[config.mk]
export PLATFORM = asap7
export DESIGN_NAME = pc_fetch_seq_flat
export DESIGN_NICKNAME = d
export VERILOG_FILES = /design/src/rtl/fetch_pkg.sv /design/src/rtl/pc_fetch_seq_if.sv /design/src/rtl/fetch_timer.sv /design/src/rtl/pc_fetch_seq.sv /design/src/flat_wrapper.sv
export SDC_FILE = /design/constraint.sdc
export NUM_CORES = 1
export LEC_CHECK = 0
export ABC_AREA = 1
export BUFFER_PORTS_ARGS = -buffer_cell BUFx2_ASAP7_75t_R
export CORE_UTILIZATION = 55
export CORNER = BC
export DETAILED_ROUTE_END_ITERATION = 10
export PLACE_DENSITY_LB_ADDON = 0.25
export SYNTH_ARGS = -nofsm -noshare
export SYNTH_HDL_FRONTEND = slang
export SYNTH_SLANG_ARGS = --single-unit
export TNS_END_PERCENT = 10
[constraint.sdc]
# times in ps, capacitances in fF
create_clock -name clk -period 445 [get_ports clk]
set_input_delay 22.25 -clock clk [delete_from_list [all_inputs] [get_ports clk]]
set_output_delay 22.25 -clock clk [all_outputs]
set_load 1 [all_outputs]
[src/rtl/fetch_pkg.sv]
// rtl/fetch_pkg.sv - shared types and constants for the PC sequencer / fetch front end
package fetch_pkg;

  localparam int          INST_W           = 32;
  localparam logic [31:0] PC_STEP          = 32'd4;
  localparam logic [31:0] DEFAULT_RESET_PC = 32'h0000_0000;

  typedef enum logic [1:0] {
    ST_IDLE  = 2'd0,
    ST_FETCH = 2'd1,
    ST_HOLD  = 2'd2
  } fetch_state_t;

  // Branch targets are word-aligned; low bits are dropped, not faulted.
  function automatic logic [31:0] align_target(input logic [31:0] addr);
    return {addr[31:2], 2'b00};
  endfunction

endpackage

[src/rtl/pc_fetch_seq_if.sv]
// rtl/pc_fetch_seq_if.sv - instruction memory request/ack and downstream valid/ready bundle
interface pc_fetch_seq_if;
  import fetch_pkg::*;

  logic              imem_req;
  logic [31:0]       imem_addr;
  logic              imem_ack;
  logic [INST_W-1:0] imem_rdata;
  logic              inst_valid;
  logic              inst_ready;
  logic [INST_W-1:0] inst;
  logic [31:0]       inst_pc;

  modport master (
    output imem_req, imem_addr, inst_valid, inst, inst_pc,
    input  imem_ack, imem_rdata, inst_ready
  );

  modport slave (
    input  imem_req, imem_addr, inst_valid, inst, inst_pc,
    output imem_ack, imem_rdata, inst_ready
  );

endinterface

[src/rtl/fetch_timer.sv]
// rtl/fetch_timer.sv - request timeout counter with sticky fetch_err
module fetch_timer #(
  parameter int TIMEOUT = 16,
  parameter int CNT_W   = 5
) (
  input  logic clk,
  input  logic rst,
  input  logic clr,
  input  logic inc,
  output logic fetch_err
);

  localparam logic [CNT_W-1:0] LIMIT = CNT_W'(TIMEOUT);
  localparam logic [CNT_W-1:0] LAST  = CNT_W'(TIMEOUT - 1);

  logic [CNT_W-1:0] cnt;

  // Counter saturates at LIMIT so a long stall cannot wrap it.
  always_ff @(posedge clk or posedge rst) begin
    if (rst) begin
      cnt       <= '0;
      fetch_err <= 1'b0;
    end else if (clr) begin
      cnt <= '0;
    end else if (inc && cnt != LIMIT) begin
      cnt <= cnt + 1'b1;
      if (cnt == LAST) fetch_err <= 1'b1;
    end
  end

endmodule

[src/rtl/pc_fetch_seq.sv]
// rtl/pc_fetch_seq.sv - PC register, fetch FSM and instruction hand-off to downstream
module pc_fetch_seq
  import fetch_pkg::*;
#(
  parameter logic [31:0] RESET_PC = DEFAULT_RESET_PC,
  parameter int          TIMEOUT  = 16,
  parameter int          CNT_W    = 5
) (
  input  logic                 clk,
  input  logic                 rst,
  input  logic                 stall,
  input  logic                 redirect,
  input  logic [31:0]          redirect_addr,
  pc_fetch_seq_if.master       bus,
  output logic                 fetch_err,
  output logic                 align_err
);

  fetch_state_t state;
  logic [31:0]  pc;
  logic         kill;
  logic [31:0]  target;
  logic         fetch_start;
  logic         timer_clr;
  logic         timer_inc;

  assign target = align_target(redirect_addr);

  // A new request launches from IDLE, or from HOLD in the same cycle the word is consumed.
  assign fetch_start = !redirect && !stall &&
                       ((state == ST_IDLE) || (state == ST_HOLD && bus.inst_ready));
  assign timer_clr   = fetch_start || (state == ST_FETCH && bus.imem_ack);
  assign timer_inc   = (state == ST_FETCH) && !bus.imem_ack;

  always_ff @(posedge clk or posedge rst) begin
    if (rst) begin
      state          <= ST_IDLE;
      pc             <= RESET_PC;
      kill           <= 1'b0;
      bus.imem_req   <= 1'b0;
      bus.imem_addr  <= RESET_PC;
      bus.inst_valid <= 1'b0;
      bus.inst       <= '0;
      bus.inst_pc    <= '0;
      align_err      <= 1'b0;
    end else begin
      if (redirect && redirect_addr[1:0] != 2'b00) align_err <= 1'b1;
      case (state)
        ST_IDLE: begin
          if (redirect) begin
            pc <= target;
          end else if (!stall) begin
            bus.imem_addr <= pc;
            bus.imem_req  <= 1'b1;
            state         <= ST_FETCH;
          end
        end
        ST_FETCH: begin
          if (bus.imem_ack) begin
            bus.imem_req <= 1'b0;
            if (!kill && !redirect) begin
              bus.inst       <= bus.imem_rdata;
              bus.inst_pc    <= bus.imem_addr;
              bus.inst_valid <= 1'b1;
              pc             <= bus.imem_addr + PC_STEP;
              state          <= ST_HOLD;
            end else begin
              kill  <= 1'b0;
              if (redirect) pc <= target;
              state <= ST_IDLE;
            end
          end else if (redirect) begin
            // Address must stay stable while req is up, so squash the reply instead.
            pc   <= target;
            kill <= 1'b1;
          end
        end
        ST_HOLD: begin
          if (bus.inst_ready || redirect) begin
            bus.inst_valid <= 1'b0;
            if (redirect) pc <= target;
            if (fetch_start) begin
              bus.imem_addr <= pc;
              bus.imem_req  <= 1'b1;
              state         <= ST_FETCH;
            end else begin
              state <= ST_IDLE;
            end
          end
        end
        default: state <= ST_IDLE;
      endcase
    end
  end

  fetch_timer #(
    .TIMEOUT (TIMEOUT),
    .CNT_W   (CNT_W)
  ) u_timer (
    .clk       (clk),
    .rst       (rst),
    .clr       (timer_clr),
    .inc       (timer_inc),
    .fetch_err (fetch_err)
  );

endmodule

[src/flat_wrapper.sv]
// flat-port wrapper written by rule: the top's interface ports become plain ports
module pc_fetch_seq_flat import fetch_pkg::*;
#(
  parameter logic [31:0] RESET_PC = DEFAULT_RESET_PC,
  parameter int          TIMEOUT  = 16,
  parameter int          CNT_W    = 5
)
  (clk, rst, stall, redirect, redirect_addr, fetch_err, align_err, bus_imem_req, bus_imem_addr, bus_inst_valid, bus_inst, bus_inst_pc, bus_imem_ack, bus_imem_rdata, bus_inst_ready);
  pc_fetch_seq_if bus_i ();
  input  logic clk;
  input  logic rst;
  input  logic stall;
  input  logic redirect;
  input  logic [31:0] redirect_addr;
  output logic fetch_err;
  output logic align_err;
  output wire logic [$bits(bus_i.imem_req)-1:0] bus_imem_req;
  output wire logic [$bits(bus_i.imem_addr)-1:0] bus_imem_addr;
  output wire logic [$bits(bus_i.inst_valid)-1:0] bus_inst_valid;
  output wire logic [$bits(bus_i.inst)-1:0] bus_inst;
  output wire logic [$bits(bus_i.inst_pc)-1:0] bus_inst_pc;
  input wire logic [$bits(bus_i.imem_ack)-1:0] bus_imem_ack;
  input wire logic [$bits(bus_i.imem_rdata)-1:0] bus_imem_rdata;
  input wire logic [$bits(bus_i.inst_ready)-1:0] bus_inst_ready;
  assign bus_imem_req = bus_i.imem_req;
  assign bus_imem_addr = bus_i.imem_addr;
  assign bus_inst_valid = bus_i.inst_valid;
  assign bus_inst = bus_i.inst;
  assign bus_inst_pc = bus_i.inst_pc;
  assign bus_i.imem_ack = bus_imem_ack;
  assign bus_i.imem_rdata = bus_imem_rdata;
  assign bus_i.inst_ready = bus_inst_ready;
  pc_fetch_seq #(.RESET_PC(RESET_PC), .TIMEOUT(TIMEOUT), .CNT_W(CNT_W)) u_core (.clk(clk), .rst(rst), .stall(stall), .redirect(redirect), .redirect_addr(redirect_addr), .bus(bus_i), .fetch_err(fetch_err), .align_err(align_err));
endmodule
==> reports/metrics.csv, run 1 <==
metric;value;unit
synth.most_common_cell;DFFASRHQNx1;
path_class;reg2reg;
die_w;16.2;µm
setup_violations;0;
core_area;199;µm²
htreeDepth;4;
viasPerCell;6.11;
n_antenna_cell;0;
avgRoutedWirePerCell;1.68;µm
critPathArrivalTime;336;ps
clock.fmax;3.45;GHz
synth_cells;815;
grt_pass1_wl;3890;µm
startpoint_type;flip-flop;
ys_seq_area_share;47.7;%
drtPass1Iterations;2;
post-cts-setup-buffers;0;
vias;8597;
synth_cell_type_count;28;
ys.flop_type;DFFASRHQNx1;
worst_path_largest_cell_delay;90;ps
synth_top_cell_area_share;47.7;%
grt_pass1_vias;8225;
power_density;13600;nW/µm²
syn2layout_area_growth;33.8;%
ios;170;
clock_skew;4.57;ps
hold_path_class;in2reg;
fin_cells;1408;
start_util;55.8;%
synth_commonest_cells;DFFASRHQNx1, NOR2x1, INVx1;
setup_tns;0;ps
insertion_delay;63;ps
hold_viol;0;
irDropWorstVdd;4.30;mV
gp_routability_congestion;0.574;
maxCapViolCount;0;
period_needed;290;ps
ant_nets;0;
wl;2360;µm
pre_cts_ws;137;ps
cts_buffers;17;
path_clk_slew;11;ps
yosys_warnings;1;
gr-total-overflow;0;
rr_startpoint;u_core.state[1]$_DFFE_PP0P_;
drive_gt1_share;37.3;%
crit_fanout;55;
dp_cells;1200;
worstPathRequired;491;ps
crit_chain;INVx2, NOR2x2, NAND2x2, OAI21x1, NAND2x2, AOI21x1, BUFx2, AOI21x1;
setup_ws;155;ps
port_buffers;169;
cts_sinks;140;
endpoint_kind;flip-flop;
avgSynthCellArea;0.137;µm²
root_buffer;BUFx4;
cts_tree;built;
cts_resized;0;
placementRows;52;
grt_usage;11.2;%
slew_viol_final;0;
async_flop_share;100;%
power.leakage;70.6;nW
synth_seq_cells;140;
ys_top_cells_by_area;DFFASRHQNx1, NOR2x1, AO21x1;
multi_input_area;49.8;µm²
max-slew-margin-rel;22.3;%
final-seq-area;53.1;µm²
outcome;finished, final reports clean;
syn_area;111;µm²
crit_path_top_delay_cell;NAND2x2;
nets;1361;
nFillCells;1076;
timing.hold.ws;1.55;ps
rsz0062_at_grt;no;
drc;0;
drt-initial-drc-count;147;
period_share;65.1;%
yosys.area.top_type;DFFASRHQNx1;
grt_max_degree;87;
dieArea;263;µm²
clockBufferDepth;2;
cts_hold_buf;175;
dieHeight;16.2;µm
dp_hpwl;1650;µm
startpoint;u_core.state[1]$_DFFE_PP0P_;
worstMarginPinSlew;249;ps
hp-start;redirect_addr[16];
## cell type report
type / instances / area share, %
inverter: 127 / 3.80
timing repair buffer: 352 / 17.5
sequential: 140 / 35.6
tap: 104 / 2.04
clock inverter: 7 / 0.421
multi-input combinational: 513 / 33.4
clock buffer: 25 / 3.11
tie: 140 / 4.11
## sequential cells by signal, summed over array words and instances, names as in the netlist
| register | flops |
|---|---|
| u_core.u_timer.cnt | 5 |
| u_core.bus.inst_pc | 32 |
| u_core.kill | 1 |
| u_core.state | 2 |
| u_core.bus.inst | 32 |
| u_core.u_timer.fetch_err | 1 |
| u_core.align_err | 1 |
| u_core.bus.imem_req | 1 |
| u_core.bus.imem_addr | 32 |
| u_core.pc | 32 |
| u_core.bus.inst_valid | 1 |
## power breakdown
group          switching [mW]  internal [mW]
registers               0.134          0.649
clock network           0.195          0.296
logic                   0.337          0.408
total                   0.667           1.35
## stage by stage
stage          util (%)  area [µm²]  power, mW
2_1_floorplan         -         117       1.23
3_3_place_gp       65.6         131       1.43
3_5_place_dp       65.6         131       1.44
4_1_cts            74.7         149       2.02
5_1_grt            74.7         149       2.08
6_report           74.7         149       2.02
## final timing paths
path                                                       to  slack [ps]  cells past startpoint
max                                 u_core.pc[10]$_DFFE_PP0P_         155                      8
min in group asynchronous     u_core.bus.inst[25]$_DFFE_PP0P_           2                      3
max reg2reg                         u_core.pc[10]$_DFFE_PP0P_         155                      8
max in group asynchronous     u_core.bus.imem_req$_DFFE_PP0P_         345                      4
min                                 u_core.pc[16]$_DFFE_PP0P_           2                      5
min reg2reg                u_core.bus.inst_pc[20]$_DFFE_PP0P_          38                      1
## worst max-delay path, delay by kind of cell (launching register included)
family | cells | cell delay, ps
DFF | 1 | 50
and+or+nand+nor | 3 | 121
buffers and inverters | 2 | 34
AOI/OAI and AO/OA | 3 | 53
## metal layers
layer	wire length, µm	GRT usage [%]	vias to the layer above	share of wire [%]
M7	0	0	-	0
M6	0	0	0	0
M5	92	3.07	0	3.9
M4	255	3.23	114	11
M3	1170	23.0	553	50
M2	839	25.5	4595	36
M1	-	-	3335	-
## layout by cell type (no fill, tap or decap), types with 2 or more instances in the layout
cell | synthesis | layout
AND2x2 | 73 | 73
AND3x1 | 2 | 2
AO21x1 | 97 | 97
AO32x1 | 2 | 2
AOI21x1 | 69 | 69
AOI22x1 | 6 | 6
BUFx10 | 0 | 16
BUFx12 | 0 | 3
BUFx2 | 23 | 348
BUFx3 | 7 | 3
BUFx6f | 2 | 4
BUFx8 | 0 | 2
DFFASRHQNx1 | 140 | 140
INVx1 | 122 | 121
INVx2 | 5 | 5
INVx3 | 0 | 4
INVx5 | 0 | 4
NAND2x1 | 73 | 73
NAND2x2 | 3 | 3
NAND3x1 | 11 | 11
NOR2x1 | 136 | 136
NOR2x2 | 4 | 4
NOR3x1 | 3 | 3
OA21x2 | 10 | 10
OAI21x1 | 14 | 14
TIEHIx1 | 1 | 140
XNOR2x2 | 2 | 2
XOR2x2 | 4 | 4
## logic make-up after synthesis
| logic type | after synthesis | share of synthesized area [%] |
|---|---|---|
| AOI/OAI and AO/OA | 199 | 18.4 |
| DFF | 140 | 47.7 |
| other | 1 | 0.0393 |
| xor gates and xnor gates | 6 | 0.864 |
| buffers and inverters | 161 | 7.58 |
| and+or+nand+nor | 308 | 25.5 |
No activity file was read; power rests on OpenSTA's default activity.
==> run 2: changes to the inputs <==
--- a/config.mk
+++ b/config.mk
@@ -5,9 +5,9 @@
 export SDC_FILE = /design/constraint.sdc
 export NUM_CORES = 1
 export LEC_CHECK = 0
-export ABC_AREA = 1
+export ABC_AREA = 0
 export BUFFER_PORTS_ARGS = -buffer_cell BUFx2_ASAP7_75t_R
-export CORE_UTILIZATION = 55
+export CORE_UTILIZATION = 50
 export CORNER = BC
 export DETAILED_ROUTE_END_ITERATION = 10
 export PLACE_DENSITY_LB_ADDON = 0.25
==> constraint.sdc (replaced) <==
# times in ps, capacitances in fF
create_clock -name clk -period 260 [get_ports clk]
set_input_delay 13 -clock clk [delete_from_list [all_inputs] [get_ports clk]]
set_output_delay 13 -clock clk [all_outputs]
set_load 1 [all_outputs]
==> reports/metrics.csv, run 2 <==
metric;value;unit
setup_violations;0;
power_switching;1.09;mW
final_cell_mix;BUFx2, DFFASRHQNx1, TIEHIx1;
share_seq_of_total_power;39.8;%
crit_fanout;34;
viasPerCell;6.38;
port_buffers;169;
worstPathRequired;306;ps
dpl_cell_area;122;µm²
fin_cells;1300;
gr-total-overflow;0;
drc;0;
multi_input_area;38.8;µm²
insertion_delay;62;ps
ff2ff_setup_slack;26;ps
avgRoutedWirePerCell;1.86;µm
core_area;199;µm²
grt_usage;11.4;%
dieHeight;16.2;µm
dieArea;262;µm²
switching_share;31.2;%
path_class;reg2reg;
cts_sinks;140;
crit_chain;AND3x1, AND3x2, BUFx6f, AO32x1, BUFx2, AO22x1, BUFx2;
clockBufferDepth;2;
clock.fmax;4.27;GHz
grt_pass1_vias;7999;
endpoint_kind;flip-flop;
cts_tree;built;
vias;8291;
p_int;2.42;mW
power_density;24900;nW/µm²
period_needed;234;ps
start_util;50.6;%
placementRows;52;
cts_hold_buf;189;
synth_commonest_cells;DFFASRHQNx1, INVx1, OA21x2;
power.leakage;72.7;nW
path_clk_slew;13;ps
period_share;90.1;%
synth_compound_area_share;19.0;%
mostFrequentLayoutCell;BUFx2;
avgSynthCellArea;0.149;µm²
async_flop_share;100;%
grt_pass1_wl;3870;µm
cts_resized;0;
slew_viol_final;0;
hold_path_class;in2reg;
maxCapViolCount;0;
root_buffer;BUFx4;
ant_nets;0;
dp_hpwl;1600;µm
hold_viol;0;
synth_cells;677;
setup_tns;0;ps
gp_routability_congestion;0.578;
worst_path_largest_cell_delay;56;ps
nFillCells;996;
crit_path_top_delay_cell;DFFASRHQNx1;
syn2layout_area_growth;39.9;%
ys.flop_type;DFFASRHQNx1;
clock_skew;3.90;ps
ios;170;
htreeDepth;4;
post-cts-setup-buffers;0;
cts_buffers;17;
clock_power_share;23.1;%
synth.most_common_cell;DFFASRHQNx1;
startpoint_type;flip-flop;
synth_cell_type_count;38;
irDropWorstVdd;8.60;mV
final-seq-area;53.1;µm²
combPwrFrac;37.1;%
wl;2410;µm
nets;1253;
dp_cells;1076;
synth_top_cell_area_share;52.8;%
synth-simple-area-share;16.8;%
worstMarginPinSlew;121;ps
n_antenna_cell;0;
die_w;16.2;µm
critPathArrivalTime;280;ps
drt-initial-drc-count;192;
drive_gt1_share;49.7;%
outcome;finished, final reports clean;
synthAdderAreaFrac;0;%
syn_area;101;µm²
max-slew-margin-rel;62.2;%
yosys_warnings;1;
yosys.area.top_type;DFFASRHQNx1;
drtPass1Iterations;4;
setup_ws;25.7;ps
ys_top_cells_by_area;DFFASRHQNx1, OA21x2, INVx1;
synth_comb_area_leader;compound AO/OA/AOI/OAI gates;
yosys.area_share.xor_xnor;2.78;%
grt_max_degree;43;
rsz0062_at_grt;no;
cp_common_cell;BUFx2;
pre_cts_ws;32.8;ps
ys_seq_area_share;52.8;%
synth_seq_cells;140;
final_area;141;µm²
run 2: cell count changes after synthesis, moves of 9 or more:
cell     change
AND2x2      -71
AND3x1      +16
AO21x1      -89
AO221x1     +14
AOI21x1     -63
BUFx2       +16
NAND2x1     -13
NAND3x1     -10
NOR2x1     -128
OA21x2      +93
OR2x2       +36
OR3x1       +34
XNOR2x2      +9
run 2: final cells by class:
type                            count  share of cell area [%]
Clock inverter                      9                   0.508
Inverter                          125                    3.91
Timing Repair Buffer              390                    20.7
Tap cell                          104                    2.15
Multi-Input combinational cell    369                    27.6
Clock buffer                       23                    3.11
Tie cell                          140                    4.35
Sequential cell                   140                    37.7
run 2: cell families (layout without fill, tap and decap cells):
group           count (synthesis)  after routing
xor+xnor                       17             17
simple gates                  185            185
flops                         140            140
compound gates                167            167
buf+inv                       167            547
other cells                     1            140
run 2: power by group through the flow:
stage	clock, mW	sequential (mW)	combinational [mW]
after floorplan	0	1.39	0.828
final	0.811	1.40	1.30
after detailed placement	0	1.41	1.23
after global routing	0.843	1.41	1.36
after global placement	0	1.40	1.22
after CTS	0.818	1.40	1.30
run 2: worst max-delay path, delay by kind of cell (launching register included):
family / cells / cell delay (ps)
simple gates: 2 / 67
buf+inv: 3 / 48
flops: 1 / 56
compound gates: 2 / 40
run 2: metal layers:
metal  vias up  wire length, µm  global-route usage, %
M7           -                0                      0
M3         617             1210                   23.6
M5           0              119                   4.16
M6           0                0                      0
M4         133              262                   2.87
M1        3075                -                      -
M2        4466              818                   25.3
run 2: path summary, 6_finish.rpt:
check / startpoint / to / depth (start not counted)
min in group asynchronous: rst / u_core.bus.imem_addr[7]$_DFFE_PP0P_ / 6
max: u_core.state[1]$_DFFE_PP0P_ / u_core.pc[4]$_DFFE_PP0P_ / 7
min: redirect_addr[19] / u_core.pc[19]$_DFFE_PP0P_ / 6
min reg2reg: u_core.u_timer.fetch_err$_DFFE_PP0P_ / u_core.u_timer.fetch_err$_DFFE_PP0P_ / 1
max reg2reg: u_core.state[1]$_DFFE_PP0P_ / u_core.pc[4]$_DFFE_PP0P_ / 7
max in group asynchronous: rst / u_core.bus.imem_addr[27]$_DFFE_PP0P_ / 6
run 2: stage by stage:
stage | util (%) | hold WS (ps) | power [mW]
global placement | 61.3 | 31.4 | 2.63
floorplan | - | 17.9 | 2.22
CTS | 70.8 | 0.104 | 3.51
finish | 70.9 | 1.45 | 3.51
global route | 70.9 | 0.317 | 3.62
detailed placement | 61.3 | 31.5 | 2.64
==> run 3: changes to the inputs <==
==> constraint.sdc (replaced) <==
# times in ps, capacitances in fF
create_clock -name clk -period 200 [get_ports clk]
set_input_delay 10 -clock clk [delete_from_list [all_inputs] [get_ports clk]]
set_output_delay 10 -clock clk [all_outputs]
set_load 1 [all_outputs]
==> reports/metrics.csv, run 3 (same netlist as run 2, synthesis figures left out) <==
metric;value;unit
grt_pass1_vias;8074;
clockBufferDepth;2;
p_int;3.18;mW
setup_tns;-80.5;ps
die_w;16.2;µm
violations;setup timing;
start_util;50.6;%
clock.fmax;4.76;GHz
cts_tree;built;
syn2layout_area_growth;44.7;%
multi_input_area;39.0;µm²
fin_util;73.3;%
vias;8634;
period_share;105;%
final_cell_mix;BUFx2, DFFASRHQNx1, TIEHIx1;
wl_m4;295;µm
htreeDepth;4;
dp_hpwl;1690;µm
clock_skew;4.39;ps
m2Wirelength;847;µm
placementRows;52;
power_switching;1.48;mW
gr-total-overflow;0;
drt-initial-drc-count;224;
wl;2510;µm
drtPass1Iterations;4;
clock_power_share;22.1;%
setup_violations;18;
core_area;199;µm²
dp_cells;1111;
dieHeight;16.2;µm
power.leakage;75.5;nW
gp_routability_congestion;0.557;
slew_viol_final;0;
drc;0;
drive_gt1_share;52.0;%
period_needed;210;ps
insertion_delay;62;ps
cts_sinks;140;
irDropWorstVdd;9.00;mV
root_buffer;BUFx4;
hold_viol;0;
maxCapViolCount;0;
avgRoutedWirePerCell;1.86;µm
setup_ws;-9.92;ps
switching_share;31.8;%
endpoint_kind;flip-flop;
power_density;32000;nW/µm²
timing.hold.ws;2.61;ps
path_class;reg2reg;
grt_usage;11.8;%
startpoint_type;flip-flop;
ios;170;
rsz0062_at_grt;yes;
crit_fanout;8;
nFillCells;1002;
grt_pass1_wl;3960;µm
viasPerCell;6.40;
share_seq_of_total_power;37.8;%
n_antenna_cell;0;
ant_nets;0;
worstPathRequired;247;ps
totalPowerFinal;4.65;mW
fin_cells;1350;
max-slew-margin-rel;71.2;%
routed-wl-m3;1230;µm
grt_max_degree;37;
mostFrequentLayoutCell;BUFx2;
nets;1303;
final-seq-area;53.1;µm²
outcome;finished with violations;
dieArea;262;µm²
path_clk_slew;12;ps
combPwrFrac;40.1;%
worstMarginPinSlew;92.3;ps
hold_path_class;in2reg;
critPathArrivalTime;257;ps
port_buffers;169;
cts_buffers;17;
[run 3: worst max-delay path: stages (launching register included)]
cell and delay (ps):
DFFASRHQNx1 42, OR5x1 44, OR3x2 38, BUFx3 21
NOR2x2 8, XNOR2x2 21, AO221x1 18
[run 3: power groups by stage]
| stage | clock network, mW | registers (mW) | logic [mW] |
|---|---|---|---|
| 3_3_place_gp | 0 | 1.77 | 1.75 |
| 3_5_place_dp | 0 | 1.78 | 1.76 |
| 4_1_cts | 1.03 | 1.76 | 1.86 |
| 5_1_grt | 1.07 | 1.77 | 1.95 |
| 6_report | 1.03 | 1.76 | 1.87 |
| 2_1_floorplan | 0 | 1.81 | 1.08 |
[run 3: cell type report]
| cell class | instances | share of cell area, % |
|---|---|---|
| multi-input cells | 369 | 26.8 |
| well taps | 104 | 2.08 |
| inverters | 125 | 3.78 |
| clock buffers | 20 | 2.65 |
| clock inverters | 12 | 0.721 |
| flip-flops and latches | 140 | 36.5 |
| repair buffers | 440 | 23.3 |
| tie cells | 140 | 4.21 |
[run 3: per-layer routing]
layer  part of all wire (%)  global-route usage, %  up-vias
M1                        -                      -     3173
M2                       34                   26.6     4639
M3                       49                   24.0      675
M4                       12                   3.14      147
M5                      5.1                   4.05        0
M6                        0                      0        0
M7                        0                      0        -
[run 3: what timing repair did]
action	4_1_cts	5_1_grt
setup endpoints to repair	17	24
pin swaps	13	10
setup buffers	3	1
gates resized for setup	3	3
hold buffers	202	1
hold endpoints to repair	120	1
[run 3: metrics by stage]
step           cell area [µm²]  setup WS (ps)
2_1_floorplan              107          -22.1
3_3_place_gp               125          -9.49
3_5_place_dp               125          -10.8
4_1_cts                    145          -6.74
5_1_grt                    146          -12.9
6_report                   146          -9.92
[run 3: path summary, 6_finish.rpt]
path	from	endpoint	slack, ps	cells past startpoint
setup / recovery	u_core.bus.imem_addr[6]$_DFFE_PP0P_	u_core.pc[27]$_DFFE_PP0P_	-10	6
hold / removal	redirect_addr[19]	u_core.pc[19]$_DFFE_PP0P_	3	6
setup reg to reg	u_core.bus.imem_addr[6]$_DFFE_PP0P_	u_core.pc[27]$_DFFE_PP0P_	-10	6
hold reg to reg	u_core.u_timer.fetch_err$_DFFE_PP0P_	u_core.u_timer.fetch_err$_DFFE_PP0P_	38	1
max in group asynchronous	rst	u_core.pc[25]$_DFFE_PP0P_	152	6
min in group asynchronous	rst	u_core.bus.inst[5]$_DFFE_PP0P_	13	6
